`config.mk`:
```
export PLATFORM = asap7
export DESIGN_NAME = apb_subsystem
export DESIGN_NICKNAME = d
export VERILOG_FILES = /design/src/rtl/apb_subsystem.sv
export SDC_FILE = /design/constraint.sdc
export NUM_CORES = 1
export LEC_CHECK = 0
export ABC_AREA = 1
export BUFFER_PORTS_ARGS = -buffer_cell BUFx2_ASAP7_75t_R
export CAP_MARGIN = 20
export CELL_PAD_IN_SITES_DETAIL_PLACEMENT = 2
export CELL_PAD_IN_SITES_GLOBAL_PLACEMENT = 2
export CORE_MARGIN = 1
export CORE_UTILIZATION = 44
export CORNER = WC
export DETAILED_ROUTE_END_ITERATION = 12
export PLACE_DENSITY = 0.87
export SLEW_MARGIN = 20
export SYNTH_ARGS = -nofsm -noshare
export SYNTH_HDL_FRONTEND = slang
export SYNTH_SLANG_ARGS = --single-unit
```
`constraint.sdc`:
```
# times in ps, capacitances in fF
create_clock -name PCLK -period 2140 [get_ports PCLK]
set_clock_uncertainty 5 [all_clocks]
set_input_delay 321 -clock PCLK [delete_from_list [all_inputs] [get_ports PCLK]]
set_output_delay 321 -clock PCLK [all_outputs]
set_load 2 [all_outputs]
```
`src/rtl/apb_subsystem.sv`:
```
// APB3 single-master subsystem: request/ready CPU port, 4-slot decoder at 0x1000_0000,
// 16-word RAM (slot 0), two 4-register blocks (slots 1-2) and a default responder (slot 3).

module apb_regblk (
    input  logic        PCLK,
    input  logic        PRESET,
    input  logic        psel,
    input  logic        penable,
    input  logic        pwrite,
    input  logic [1:0]  idx,
    input  logic [31:0] pwdata,
    output logic [31:0] prdata,
    output logic        pready
);
    logic [3:0][31:0] regs;

    always_ff @(posedge PCLK or posedge PRESET) begin
        if (PRESET)
            regs <= '0;
        else if (psel && penable && pwrite)
            regs[idx] <= pwdata;
    end

    assign prdata = regs[idx];
    assign pready = psel & penable;
endmodule

module apb_subsystem (
    input  logic        PCLK,
    input  logic        PRESET,
    input  logic        transfer,
    input  logic        write,
    input  logic [31:0] addr,
    input  logic [31:0] wdata,
    output logic [31:0] rdata,
    output logic        ready,
    output logic [31:0] PADDR,
    output logic        PWRITE,
    output logic        PENABLE,
    output logic [3:0]  PSEL,
    output logic [31:0] PWDATA
);
    typedef enum logic [1:0] {IDLE, SETUP, ACCESS} state_t;

    state_t           state;
    logic             bus_act;
    logic             in_win;
    logic [1:0]       slot;
    logic [3:0]       pready;
    logic [3:0][31:0] prdata;
    logic             sel_pready;
    logic [31:0]      ram [16];
    logic             unused_addr_bits;

    assign in_win = (PADDR[31:14] == 18'h04000);
    assign slot   = PADDR[13:12];
    assign PSEL   = (bus_act && in_win) ? (4'b0001 << slot) : 4'b0000;

    // Out-of-window transfers have no slave; the master completes them itself.
    assign sel_pready = in_win ? pready[slot] : PENABLE;
    assign ready      = (state == ACCESS) && sel_pready;
    assign rdata      = (ready && !PWRITE && in_win) ? prdata[slot] : 32'h0;

    always_ff @(posedge PCLK or posedge PRESET) begin
        if (PRESET) begin
            state   <= IDLE;
            bus_act <= 1'b0;
            PENABLE <= 1'b0;
            PADDR   <= '0;
            PWRITE  <= 1'b0;
            PWDATA  <= '0;
        end else begin
            case (state)
                IDLE: if (transfer) begin
                    state   <= SETUP;
                    bus_act <= 1'b1;
                    PADDR   <= addr;
                    PWRITE  <= write;
                    PWDATA  <= wdata;
                end
                SETUP: begin
                    state   <= ACCESS;
                    PENABLE <= 1'b1;
                end
                ACCESS: if (sel_pready) begin
                    state   <= IDLE;
                    bus_act <= 1'b0;
                    PENABLE <= 1'b0;
                end
                default: state <= IDLE;
            endcase
        end
    end

    // Slot 0: word RAM, no reset, upper offset bits alias.
    always_ff @(posedge PCLK) begin
        if (PSEL[0] && PENABLE && PWRITE)
            ram[PADDR[5:2]] <= PWDATA;
    end
    assign prdata[0] = ram[PADDR[5:2]];
    assign pready[0] = PSEL[0] & PENABLE;

    for (genvar g = 1; g < 3; g++) begin : g_blk
        apb_regblk u_blk (
            .PCLK    (PCLK),
            .PRESET  (PRESET),
            .psel    (PSEL[g]),
            .penable (PENABLE),
            .pwrite  (PWRITE),
            .idx     (PADDR[3:2]),
            .pwdata  (PWDATA),
            .prdata  (prdata[g]),
            .pready  (pready[g])
        );
    end

    assign prdata[3] = 32'h0;
    assign pready[3] = PSEL[3] & PENABLE;

    assign unused_addr_bits = ^{PADDR[11:6], PADDR[1:0]};
endmodule

```
### Word-level counts from Yosys, hierarchy flattened

Memory sizes are Yosys's and may differ from the RTL's.
Cells that the tools add are included.

| cells by class | value |
|---|---|
| equality and inequality tests | 5 |
| $lt $le $gt $ge | 3 |
| reduce and logical (&&, ||, !) cells | 19 |
| bitwise gates (word level) | 4 |
| multiplexer cells | 24 |
| shifts and indexed selects | 1 |

Operators with widths:

| operator | number |
|---|---|
| 128-bit bitwise mux | 2 |
| 32-bit binary-select mux with 2-bit select | 3 |
| 32-bit two-way mux | 5 |
| 32-bit demux with 2-bit select | 1 |
| 18-bit by 15-bit == test with 1-bit output, second input constant | 1 |
| 1-bit logical AND | 11 |
| 2-bit by 3-bit less-than comparator with 1-bit output, second input constant | 2 |
| 1-bit two-way mux | 6 |
| 2-bit case mux with 3 select lines | 1 |
| 2-bit AND reduction | 3 |
| 1-bit bitwise AND | 4 |
| 2-bit two-way mux | 2 |
| 4-bit two-way mux | 1 |
| 2-bit != test, second input constant | 2 |
| 1-bit case mux with 2 select lines | 2 |
| 2-bit nonzero test | 2 |
| 1-bit by 2-bit left shift with 4-bit output, first input constant | 1 |
| 3-bit AND reduction | 1 |
| 1-bit binary-select mux with 2-bit select | 1 |
| 2-bit by 1-bit == test with 1-bit output, second input constant | 1 |
| 2-bit == test, second input constant | 1 |
| 2-bit by 1-bit >= comparator with 1-bit output, second input constant | 1 |
| 2-bit zero test | 1 |
| 1-bit zero test | 1 |

| storage, ports and cells | value |
|---|---|
| RAM bits | 512 |
| flip-flop bits (word level) | 325 |
| memories kept | 1 |

Memories:

| name | words | width | read ports | clocked after memory_dff | wr ports | line | RTL |
|---|---|---|---|---|---|---|---|
| ram | 16 | 32 | 1 | 0 | 1 | 52 | `logic [31:0] ram [16];` |

### Logic depth before layout (Yosys ltp)

Gate-level depths: netlist of run 1.

| logic depth | value |
|---|---|
| depth in word-level cells | 11 |
| mapped depth | 11 |
| mapped depth without buffers | 9 |

### Hierarchy

From an unflattened synthesis of run 1, not the netlist that was laid out.

| unflattened totals | value |
|---|---|
| cell total of the unflattened synthesis | 5255 |
| area total of the unflattened synthesis | 727.455 um^2 |

By module, submodules not included:

| module | seq. area each (um^2) | area an instance (um^2) | times used | cells an instance |
|---|---|---|---|---|
| apb_subsystem | 175.456 | 518.698 | 1 | 3829 |
| apb_regblk at g_blk[2].u_blk | 48.522 | 104.422 | 1 | 713 |
| apb_regblk at g_blk[1].u_blk | 48.522 | 104.334 | 1 | 713 |

### Worst setup path before layout of run 1

OpenSTA, ideal clock, no wires.

| timing path | value |
|---|---|
| path kind | register to output |
| from | register PADDR[3] |
| to | output rdata[10] |
| stages on the path, launching flop included | 10 |
| path buffers | 2 |
| slack | 1342.8 ps |
| data arrival time | 471.2 ps |
| data required time | 1814.0 ps |
| cells stage by stage | DFFASRHQNx1 > INVx2 > NOR2x1 > BUFx3 > BUFx2 > AOI22x1 > AOI21x1 > OR4x1 > AOI21x1 > NOR2x1 |

| between the ends | value |
|---|---|
| longest elaborated chain between the ends | 5 |

RTL lines:

| what | line | RTL |
|---|---|---|
| start: declaration | 37 | `output logic [31:0] PADDR,` |
| start signal: assignment | 77 | `PADDR <= addr;` |
| parallel branches: the longest is 2 deep, another holds memory read 16 x 32 bit | - |  |
| 32-bit binary-select mux with 2-bit select (*) | 62 | `assign rdata = (ready && !PWRITE && in_win) ? prdata[slot] : 32'h0;` |
| 32-bit two-way mux (implied by the code) (*) | 62 |  |
| 32-bit two-way mux (*) | 62 |  |
| end: declaration | 35 | `output logic [31:0] rdata,` |

Every way passes the cells marked *. The select of a mux whose other input is x is not followed.

### Worst setup path in the final report of run 1

| timing path | value |
|---|---|
| from | register PADDR[2] |
| to | output rdata[14] |

Same word-level chain as after synthesis.

==> impl_metrics.env, run 1 <==
export IMPL_cp_end_kind="primary output"
export IMPL_setup_tns_ps=0
export IMPL_final_nets=5538
export IMPL_m2_length_um=7499
export IMPL_clk_latency_ps=157
export IMPL_rsz0062_at_grt="false"
export IMPL_first_iter_violations=845
export IMPL_wl_per_cell_um=3.149
export IMPL_internal_power_mw=0.5621
export IMPL_grt_pass1_vias=46190
export IMPL_power_switching_mw=0.5821
export IMPL_critPathSlowestCell="BUFx5"
export IMPL_grt_first_pass_wirelength_um=27770
export IMPL_core_um2=1738
export IMPL_cts_tree="built"
export IMPL_synthCells=5314
export IMPL_post_cts_setup_buffers=0
export IMPL_cts_buffer_depth=3
export IMPL_grt_overflow_total=0
export IMPL_finalSetupViolCount=0
export IMPL_critPathRequiredTime_ps=1814
export IMPL_crit_top_cell="NOR2x1"
export IMPL_clk_pin_slew_ps=24
export IMPL_power_frac_comb=0.434
export IMPL_reg2reg_from="PADDR[13]$_DFFE_PP0P_"
export IMPL_regArea_um2=272.5
export IMPL_cp_start_kind="flop"
export IMPL_yosys_warnings=1
export IMPL_outcome="completed"
export IMPL_io_buffers=170
export IMPL_synth_top_area_cell="DFFHQNx1"
export IMPL_die_area_um2=1920
export IMPL_wl_m3_um=9088
export IMPL_ys_ff_latch=837
export IMPL_pwr_density_cell_nw_per_um2=1465
export IMPL_worstRegToRegCells=8
export IMPL_report_final_slew_viol_count=0
export IMPL_dp_slack_ps=988.3
export IMPL_die_h_um=43.82
export IMPL_drt_pass1_iterations=4
export IMPL_clock_sinks=837
export IMPL_finalWorstSetupSlack_ps=814.7
export IMPL_dp_hpwl_um=11860
export IMPL_die_w_um=43.82
export IMPL_drc=0
export IMPL_finalCriticalPeriod_ps=1325
export IMPL_max_freq_ghz=0.7545
export IMPL_cts_max_level=2
export IMPL_n_antenna_cell=0
export IMPL_layout_drive_gt1_share=0.1908
export IMPL_path_max_fanout=55
export IMPL_cts_buffers_inserted=50
export IMPL_avgSynthCellArea_um2=0.1448
export IMPL_num_vias=48410
export IMPL_worstSetupEndpoint="rdata[14]"
export IMPL_cp_data_arrival_time_ps=999
export IMPL_p_leak_nw=8784
export IMPL_syn_to_final_growth_pct=2.245
export IMPL_wirelength_um=18560
export IMPL_route_m4_wl_um=1789
export IMPL_multi_input_area_um2=398.4
export IMPL_avgViaCountPerCell=8.214
export IMPL_power_frac_seq=0.318
export IMPL_pwr_share_clk=0.248
export IMPL_cap_viol_max_count=0
export IMPL_hold_viol_final=0
export IMPL_crit_path_start="PADDR[2]$_DFFE_PP0P_"
export IMPL_synth_top_cell_area_share=0.1940
export IMPL_ioPinCount=171
export IMPL_clockRootBuffer="BUFx8"
export IMPL_ant_nets=0
export IMPL_cp_slowest_stage_delay_ps=139
export IMPL_initial_utilization=0.4429
export IMPL_grt_util_all_layers=0.1151
export IMPL_vdd_ir_drop_max_mv=0.9618
export IMPL_place_gp_congestion=0.5526
export IMPL_cts_resized=0
export IMPL_worst_pin_slew_ps=306.1
export IMPL_regToRegSetupSlack_ps=1140
export IMPL_postCtsHoldBufs=0
export IMPL_hold_class="reg -> reg"
export IMPL_synth_area_top_cells="DFFHQNx1 19%, DFFASRHQNx1 16%, OAI21x1 12%"
export IMPL_seq_area_frac_synth=0.3541
export IMPL_synthDistinctLibCells=35
export IMPL_nFillCells=10120
export IMPL_grt_max_degree=74
export IMPL_switching_share=0.5048
export IMPL_period_share=0.6193
export IMPL_rows=154
export IMPL_netlist_area_um2=769.6
export IMPL_criticalPathCategory="reg -> out"
export IMPL_crit_path_cell_trace="INVx1 > NOR2x2 > BUFx5 > BUFx3 > AO22x1 > OA21x2 > NOR2x1 > NAND2x1 > AOI21x1 > NOR2x1 > BUFx2"
export IMPL_slew_headroom=0.04336
export IMPL_r2r_end="g_blk[1].u_blk.regs[30]$_DFFE_PP0P_"
## synthesized netlist by cell type, drive strengths merged
master     instances
OR3                1
AOI21            277
AND4               1
DFFASRHQN        325
NOR3             129
TIEHI              1
OAI21            770
AO22             152
BUF              550
AOI22            232
AO21              97
OA21              76
INV              850
NOR2             250
OR4               29
DFFHQN           512
NAND2            526
AND3               5
NAND3            520
OR2                4
AND2               7
## worst max-delay path: cells and delay by family, from the launching register on
| kind | cells | cell delay (ps) |
|---|---|---|
| flip-flops | 1 | 119 |
| buffers and inverters | 4 | 358 |
| AND/OR/NAND/NOR | 4 | 199 |
| AO/OA/AOI/OAI | 3 | 122 |
## kinds of logic after synthesis
kind of cell    count (synthesis)  synth area share
buf+inv                      1400            0.1283
other cells                     1        0.00005683
compound gates               1604            0.2496
simple gates                 1472            0.2679
flops                         837            0.3541
## layout by cell type, fill, tap and decap left out, types with 97 or more instances in the layout
cell | Yosys | layout
NAND2x2 | 483 | 483
NOR2x1 | 241 | 241
OAI21x1 | 770 | 770
DFFHQNx1 | 512 | 512
BUFx2 | 262 | 238
AOI22x1 | 232 | 232
AO22x1 | 152 | 152
TIEHIx1 | 1 | 325
NOR3x1 | 129 | 129
DFFASRHQNx1 | 325 | 325
AOI21x1 | 277 | 277
AO21x1 | 97 | 97
INVx1 | 848 | 805
NAND3x1 | 513 | 513
## state kept, by name, summed over array words and instances, names as in the netlist
name	cells
ram	512
bus_act	1
PENABLE	1
g_blk.u_blk.regs	256
PWRITE	1
PADDR	32
state	2
PWDATA	32
## worst min path at each step
stage | from | to | slack, ps | cells past startpoint
2_1_floorplan | ram[10][31]$_DFFE_PP_ | ram[10][31]$_DFFE_PP_ | 83 | 3
3_3_place_gp | ram[1][31]$_DFFE_PP_ | ram[1][31]$_DFFE_PP_ | 85 | 3
3_5_place_dp | ram[10][31]$_DFFE_PP_ | ram[10][31]$_DFFE_PP_ | 86 | 3
4_1_cts | ram[10][31]$_DFFE_PP_ | ram[10][31]$_DFFE_PP_ | 87 | 3
5_1_grt | ram[15][31]$_DFFE_PP_ | ram[15][31]$_DFFE_PP_ | 90 | 3
6_report | ram[10][31]$_DFFE_PP_ | ram[10][31]$_DFFE_PP_ | 87 | 3
## power groups by stage
stage	sequential, mW	clock (mW)	combinational (mW)
floorplan	0.356	0	0.443
global placement	0.376	0	0.481
detailed placement	0.377	0	0.490
CTS	0.367	0.288	0.490
global route	0.368	0.300	0.520
finish	0.367	0.286	0.500
## through the flow
step / std cells / hold slack, ps / util / instance area (um^2) / total power [mW]
6_report: 5894 / 86.53 / 0.4528 / 786.9 / 1.153
5_1_grt: 5894 / 89.69 / 0.4528 / 786.9 / 1.188
4_1_cts: 5879 / 86.85 / 0.4506 / 783.2 / 1.146
3_5_place_dp: 5789 / 86.14 / 0.4386 / 762.3 / 0.8665
3_3_place_gp: 5779 / 84.57 / 0.4373 / 759.9 / 0.8569
2_1_floorplan: 5638 / 82.99 / - / 783.8 / 0.7988
## cell type report
class | instances | area share
multi-input combinational | 3076 | 0.5062
clock buffer | 75 | 0.02442
clock inverter | 15 | 0.002057
tap | 386 | 0.01430
tie | 325 | 0.01806
inverter | 850 | 0.04847
timing repair buffer | 330 | 0.04017
sequential | 837 | 0.3463
## metal layers
metal  share of wire  track usage
M4             0.096      0.02276
M5            0.0098     0.008797
M6                 0            0
M2              0.40       0.2920
M7                 0            0
M3              0.49       0.2361
No activity file was read; power rests on OpenSTA's default activity.
==> run 2: changes to the inputs <==
--- a/config.mk
+++ b/config.mk
@@ -5,16 +5,16 @@
 export SDC_FILE = /design/constraint.sdc
 export NUM_CORES = 1
 export LEC_CHECK = 0
-export ABC_AREA = 1
+export ABC_AREA = 0
 export BUFFER_PORTS_ARGS = -buffer_cell BUFx2_ASAP7_75t_R
 export CAP_MARGIN = 20
 export CELL_PAD_IN_SITES_DETAIL_PLACEMENT = 2
 export CELL_PAD_IN_SITES_GLOBAL_PLACEMENT = 2
 export CORE_MARGIN = 1
-export CORE_UTILIZATION = 44
+export CORE_UTILIZATION = 38
 export CORNER = WC
 export DETAILED_ROUTE_END_ITERATION = 12
-export PLACE_DENSITY = 0.87
+export PLACE_DENSITY = 0.83
 export SLEW_MARGIN = 20
 export SYNTH_ARGS = -nofsm -noshare
 export SYNTH_HDL_FRONTEND = slang
==> constraint.sdc (replaced) <==
# times in ps, capacitances in fF
create_clock -name PCLK -period 1210 [get_ports PCLK]
set_clock_uncertainty 5 [all_clocks]
set_input_delay 181.5 -clock PCLK [delete_from_list [all_inputs] [get_ports PCLK]]
set_output_delay 181.5 -clock PCLK [all_outputs]
set_load 2 [all_outputs]
==> run 2 against run 1 <==
  * Clock-buffer cell count shrank 3
  * Critical endpoint is now rdata[5]
  * Sequential cell count did not move
  * Sequential share of layout area grew 8.5 points
  * Global-route usage decreased by 0.98 points
==> impl_metrics.env, run 2 <==
export IMPL_synthArstFlopShare=0.3883
export IMPL_holdWs_ps=62.02
export IMPL_slew_headroom=0.2217
export IMPL_io_buffers=170
export IMPL_layout_common_cells="1,129 x NAND2x1, 899 x OA21x2, 512 x DFFHQNx1, 418 x INVx1, 352 x OA211x2"
export IMPL_ant_nets=0
export IMPL_seq_area_frac_synth=0.4541
export IMPL_worst_pin_slew_ps=249.1
export IMPL_placed_area_um2=608.5
export IMPL_clk_latency_ps=150
export IMPL_core_um2=1565
export IMPL_num_vias=41210
export IMPL_path_max_fanout=77
export IMPL_finalWorstSetupSlack_ps=225.2
export IMPL_layout_drive_gt1_share=0.3863
export IMPL_final_nets=4748
export IMPL_die_w_um=41.74
export IMPL_final_cells=5082
export IMPL_r2r_end="ram[1][1]$_DFFE_PP_"
export IMPL_hold_viol_final=0
export IMPL_setup_tns_ps=0
export IMPL_ioPinCount=171
export IMPL_drt_pass1_iterations=4
export IMPL_cp_depth=8
export IMPL_reg2reg_from="PADDR[3]$_DFFE_PP0P_"
export IMPL_fin_area_um2=631.9
export IMPL_clockRootBuffer="BUFx8"
export IMPL_critPathRequiredTime_ps=1024
export IMPL_power_switching_mw=0.7134
export IMPL_critPathSlowestCell="DFFASRHQNx1"
export IMPL_cp_start_kind="flop"
export IMPL_grt_max_degree=103
export IMPL_place_gp_congestion=0.5571
export IMPL_clk_pin_slew_ps=25
export IMPL_synthDistinctLibCells=26
export IMPL_total_power_mw=1.888
export IMPL_crit_family="buffers and inverters"
export IMPL_regToRegSetupSlack_ps=375
export IMPL_max_freq_ghz=1.015
export IMPL_yosys_top_cells_count="1,129 x NAND2x1, 899 x OA21x2, 512 x DFFHQNx1"
export IMPL_cts_tree="built"
export IMPL_synth_ff_type="DFFHQNx1"
export IMPL_dp_slack_ps=364.3
export IMPL_first_iter_violations=930
export IMPL_cts_resized=0
export IMPL_ys_ff_latch=837
export IMPL_regArea_um2=272.5
export IMPL_crit_path_start="PADDR[3]$_DFFE_PP0P_"
export IMPL_grt_overflow_total=0
export IMPL_crit_buf_inv=3
export IMPL_vdd_ir_drop_max_mv=1.451
export IMPL_dp_hpwl_um=9510
export IMPL_initial_utilization=0.3835
export IMPL_place_inst=4982
export IMPL_cp_slowest_stage_delay_ps=173
export IMPL_wl_per_cell_um=3.093
export IMPL_cts_buffers_inserted=48
export IMPL_netlist_area_um2=600.1
export IMPL_power_frac_comb=0.417
export IMPL_die_area_um2=1742
export IMPL_yosys_warnings=1
export IMPL_grt_util_all_layers=0.1054
export IMPL_syn_to_final_growth_pct=5.307
export IMPL_pwr_share_clk=0.255
export IMPL_p_leak_nw=7793
export IMPL_avgViaCountPerCell=8.108
export IMPL_grt_first_pass_wirelength_um=23120
export IMPL_rsz0062_at_grt="false"
export IMPL_n_antenna_cell=0
export IMPL_wirelength_um=15720
export IMPL_internal_power_mw=1.167
export IMPL_fin_util=0.4039
export IMPL_period_share=0.8139
export IMPL_criticalPathCategory="reg -> out"
export IMPL_die_h_um=41.74
export IMPL_nFillCells=9179
export IMPL_largest_reg_flops=512
export IMPL_synthMostInstantiatedCell="NAND2x1"
export IMPL_synthCells=4409
export IMPL_hold_class="in -> async"
export IMPL_power_frac_seq=0.328
export IMPL_grt_pass1_vias=38600
export IMPL_worstRegToRegCells=7
export IMPL_cp_end_kind="primary output"
export IMPL_drc=0
export IMPL_post_cts_setup_buffers=0
export IMPL_crit_path_cell_trace="BUFx3 > BUFx6f > NAND2x1 > OA211x2 > OA33x2 > AND3x1 > OA21x2 > BUFx2"
export IMPL_rows=146
export IMPL_avgSynthCellArea_um2=0.1361
export IMPL_cap_viol_max_count=0
export IMPL_cp_data_arrival_time_ps=798
export IMPL_mostFrequentLayoutCell="NAND2x1"
export IMPL_finalSetupViolCount=0
export IMPL_clock_sinks=837
export IMPL_cts_buffer_depth=3
export IMPL_pwr_density_cell_nw_per_um2=2988
export IMPL_switching_share=0.3779
export IMPL_postCtsHoldBufs=0
export IMPL_synth_top_area_cell="DFFHQNx1"
export IMPL_multi_input_area_um2=268.6
export IMPL_synth_top_cell_area_share=0.2488
export IMPL_cts_max_level=2
export IMPL_finalCriticalPeriod_ps=984.8
export IMPL_outcome="completed"
export IMPL_report_final_slew_viol_count=0
export IMPL_synth_area_top_cells="DFFHQNx1 25%, DFFASRHQNx1 21%, NAND2x1 16%"
[run 2: power by group through the flow]
stage	clock (mW)	sequential, mW	combinational, mW
CTS	0.485	0.619	0.773
global placement	0	0.635	0.763
detailed placement	0	0.635	0.770
global route	0.503	0.620	0.823
floorplan	0	0.628	0.640
finish	0.482	0.618	0.788
[run 2: logic make-up after synthesis]
family | Yosys count | synth area share
compound gates | 1414 | 0.2529
simple gates | 1322 | 0.1948
flops | 837 | 0.4541
buf+inv | 835 | 0.09811
other cells | 1 | 0.00007289
[run 2: worst max path at each step]
stage	endpoint	slack (ps)
2_1_floorplan	PADDR[0]$_DFFE_PP0P_	244
5_1_grt	rdata[5]	194
6_report	rdata[5]	225
3_5_place_dp	g_blk[2].u_blk.regs[111]$_DFFE_PP0P_	364
4_1_cts	rdata[18]	212
3_3_place_gp	g_blk[2].u_blk.regs[109]$_DFFE_PP0P_	374
[run 2: area by class of cell]
type | instances | area share
flip-flops and latches | 837 | 0.4312
multi-input cells | 2736 | 0.4251
repair buffers | 308 | 0.04377
inverters | 424 | 0.02970
clock buffers | 72 | 0.02912
tie cells | 325 | 0.02250
well taps | 366 | 0.01689
clock inverters | 14 | 0.001661
[run 2: worst reg2reg max path, stage by stage, from the launching register on]
cell	delay, ps
DFFASRHQNx1	173
BUFx3	87
BUFx2	114
NAND2x1	53
OR5x1	162
BUFx3	118
NAND2x1	61
OA21x2	38
[run 2: metal layers]
layer,up-vias,global-route usage,routed length [um]
M7,-,0,0
M6,0,0,0
M5,0,0.01600,343
M4,255,0.02191,1334
M3,1797,0.2311,8112
M2,24390,0.2406,5926
M1,14770,-,-
==> run 3: changes to the inputs <==
==> constraint.sdc (replaced) <==
# times in ps, capacitances in fF
create_clock -name PCLK -period 830 [get_ports PCLK]
set_clock_uncertainty 5 [all_clocks]
set_input_delay 124.5 -clock PCLK [delete_from_list [all_inputs] [get_ports PCLK]]
set_output_delay 124.5 -clock PCLK [all_outputs]
set_load 2 [all_outputs]
==> run 3 against run 2 <==
  * Design area up 0.77%
  * Sequential power up 45%
  * Clock power up 50%
  * Combinational power up 47%
  * Critical path depth unchanged
  * Highest routed layer is now M6
  * Wire length up 0.29%
  * Core utilization up 0.31 points
==> impl_metrics.env, run 3 (same netlist as run 2, synthesis figures left out) <==
export IMPL_outcome="completed"
export IMPL_switching_share=0.3781
export IMPL_clk_pin_slew_ps=24
export IMPL_power_frac_seq=0.322
export IMPL_first_iter_violations=894
export IMPL_mostFrequentLayoutCell="NAND2x1"
export IMPL_wl_per_cell_um=3.077
export IMPL_hold_viol_final=0
export IMPL_cap_viol_max_count=0
export IMPL_grt_max_degree=88
export IMPL_clockRootBuffer="BUFx8"
export IMPL_finalCriticalPeriod_ps=818.7
export IMPL_wirelength_um=15760
export IMPL_crit_top_cell="BUFx2"
export IMPL_cp_end_kind="primary output"
export IMPL_clock_sinks=837
export IMPL_largest_reg_flops=512
export IMPL_crit_family="compound AO/OA/AOI/OAI gates"
export IMPL_grtUsagem4=0.01974
export IMPL_setup_tns_ps=0
export IMPL_grt_overflow_total=0
export IMPL_layout_common_cells="1,128 x NAND2x1, 899 x OA21x2, 512 x DFFHQNx1, 417 x INVx1, 352 x OA211x2"
export IMPL_power_switching_mw=1.050
export IMPL_cts_buffer_depth=3
export IMPL_cp_slowest_stage_delay_ps=110
export IMPL_cts_max_level=2
export IMPL_p_leak_nw=7907
export IMPL_cp_start_kind="flop"
export IMPL_report_final_slew_viol_count=0
export IMPL_grt_busiest_layer="M2"
export IMPL_hold_class="in -> async"
export IMPL_reg2reg_from="PADDR[2]$_DFFE_PP0P_"
export IMPL_num_vias=41330
export IMPL_path_max_fanout=51
export IMPL_rsz0062_at_grt="true"
export IMPL_drc=0
export IMPL_critPathRequiredTime_ps=701
export IMPL_place_gp_congestion=0.5522
export IMPL_pwr_share_clk=0.260
export IMPL_ant_nets=0
export IMPL_rows=146
export IMPL_die_h_um=41.74
export IMPL_worst_pin_slew_ps=250.7
export IMPL_cp_data_arrival_time_ps=689
export IMPL_pwr_density_cell_nw_per_um2=4363
export IMPL_layout_drive_gt1_share=0.3921
export IMPL_criticalPathCategory="reg -> out"
export IMPL_fin_area_um2=636.7
export IMPL_die_area_um2=1742
export IMPL_final_nets=4786
export IMPL_internal_power_mw=1.720
export IMPL_io_buffers=170
export IMPL_crit_path_cell_trace="BUFx6f > BUFx2 > BUFx12f > OA211x2 > OA33x2 > AND3x1 > OA21x2 > BUFx2"
export IMPL_max_freq_ghz=1.221
export IMPL_crit_path_start="PADDR[2]$_DFFE_PP0P_"
export IMPL_syn_to_final_growth_pct=6.113
export IMPL_total_power_mw=2.778
export IMPL_grt_util_all_layers=0.1056
export IMPL_die_w_um=41.74
export IMPL_slew_headroom=0.2166
export IMPL_grt_pass1_vias=38370
export IMPL_period_share=0.9864
export IMPL_m3_usage=0.2320
export IMPL_clk_latency_ps=155
export IMPL_ioPinCount=171
export IMPL_avgViaCountPerCell=8.068
export IMPL_n_antenna_cell=0
export IMPL_fin_util=0.4070
export IMPL_cts_tree="built"
export IMPL_core_um2=1565
export IMPL_finalSetupViolCount=0
export IMPL_vdd_ir_drop_max_mv=1.950
export IMPL_initial_utilization=0.3835
export IMPL_critPathSlowestCell="DFFASRHQNx1"
export IMPL_crit_buf_inv=4
export IMPL_power_frac_comb=0.418
export IMPL_grt_first_pass_wirelength_um=23140
export IMPL_drt_pass1_iterations=5
export IMPL_dp_hpwl_um=9717
export IMPL_placed_area_um2=613.7
export IMPL_grtUsagem2=0.2418
export IMPL_cts_buffers_inserted=47
## run 3: changes by cell type in the layout (fill, tap and decap cells not counted), moves of 5 or more
cell and change:
BUFx16f -9, BUFx6f +25, BUFx3 +9, BUFx10 +5
## run 3: path summary, 6_finish.rpt
kind | endpoint | slack (ps) | cells past startpoint
worst max-delay path | rdata[2] | 11 | 8
worst min-delay path | g_blk[2].u_blk.regs[65]$_DFFE_PP0P_ | 11 | 3
worst max register to register | g_blk[2].u_blk.regs[97]$_DFFE_PP0P_ | 103 | 11
worst min register to register | ram[14][16]$_DFFE_PP_ | 93 | 2
max in group asynchronous | g_blk[1].u_blk.regs[30]$_DFFE_PP0P_ | 545 | 4
min in group PCLK | PWDATA[12]$_DFFE_PP0P_ | 19 | 3
## run 3: layout make-up
class | count | area (um^2)
clock inverter | 15 | 1.589
timing repair buffer | 347 | 31.27
inverter | 424 | 18.87
tap | 366 | 10.67
tie | 325 | 14.22
sequential | 837 | 272.5
fill | 9154 | 927.8
multi-input combinational | 2736 | 268.7
clock buffer | 73 | 18.90
## run 3: tightest hold or removal path, cell delays in order
cell and delay [ps]:
BUFx2 23, BUFx2 37, INVx11 29
## run 3: what timing repair did
item	4_1_cts	5_1_grt
endpoints found under the setup margin	32	28
hold buffers	1	0
setup buffers	4	1
endpoints found under the hold margin	49	0
gates cloned	0	0
resized for setup	8	15
pin swaps	13	2
## run 3: stage by stage
stage          hold slack, ps  setup WS (ps)  instances
5_1_grt                0.8548         -6.665       5123
6_report                11.01          11.28       5123
4_1_cts                 5.505         0.2792       5116
3_5_place_dp            92.59          119.3       5023
3_3_place_gp            92.40          126.7       5014
2_1_floorplan           89.74          189.1       4733
## run 3: layer usage
layer | up-vias | wire length [um]
M1 | 14850 | -
M2 | 24400 | 6048
M3 | 1808 | 8119
M4 | 273 | 1212
M5 | 2 | 377
M6 | 0 | 5
M7 | - | 0
## run 3: power by group through the flow
stage	combinational [mW]	clock [mW]	sequential, mW
CTS	1.15	0.727	0.896
floorplan	0.931	0	0.914
global placement	1.13	0	0.921
finish	1.16	0.722	0.895
global route	1.21	0.754	0.896
detailed placement	1.14	0	0.923
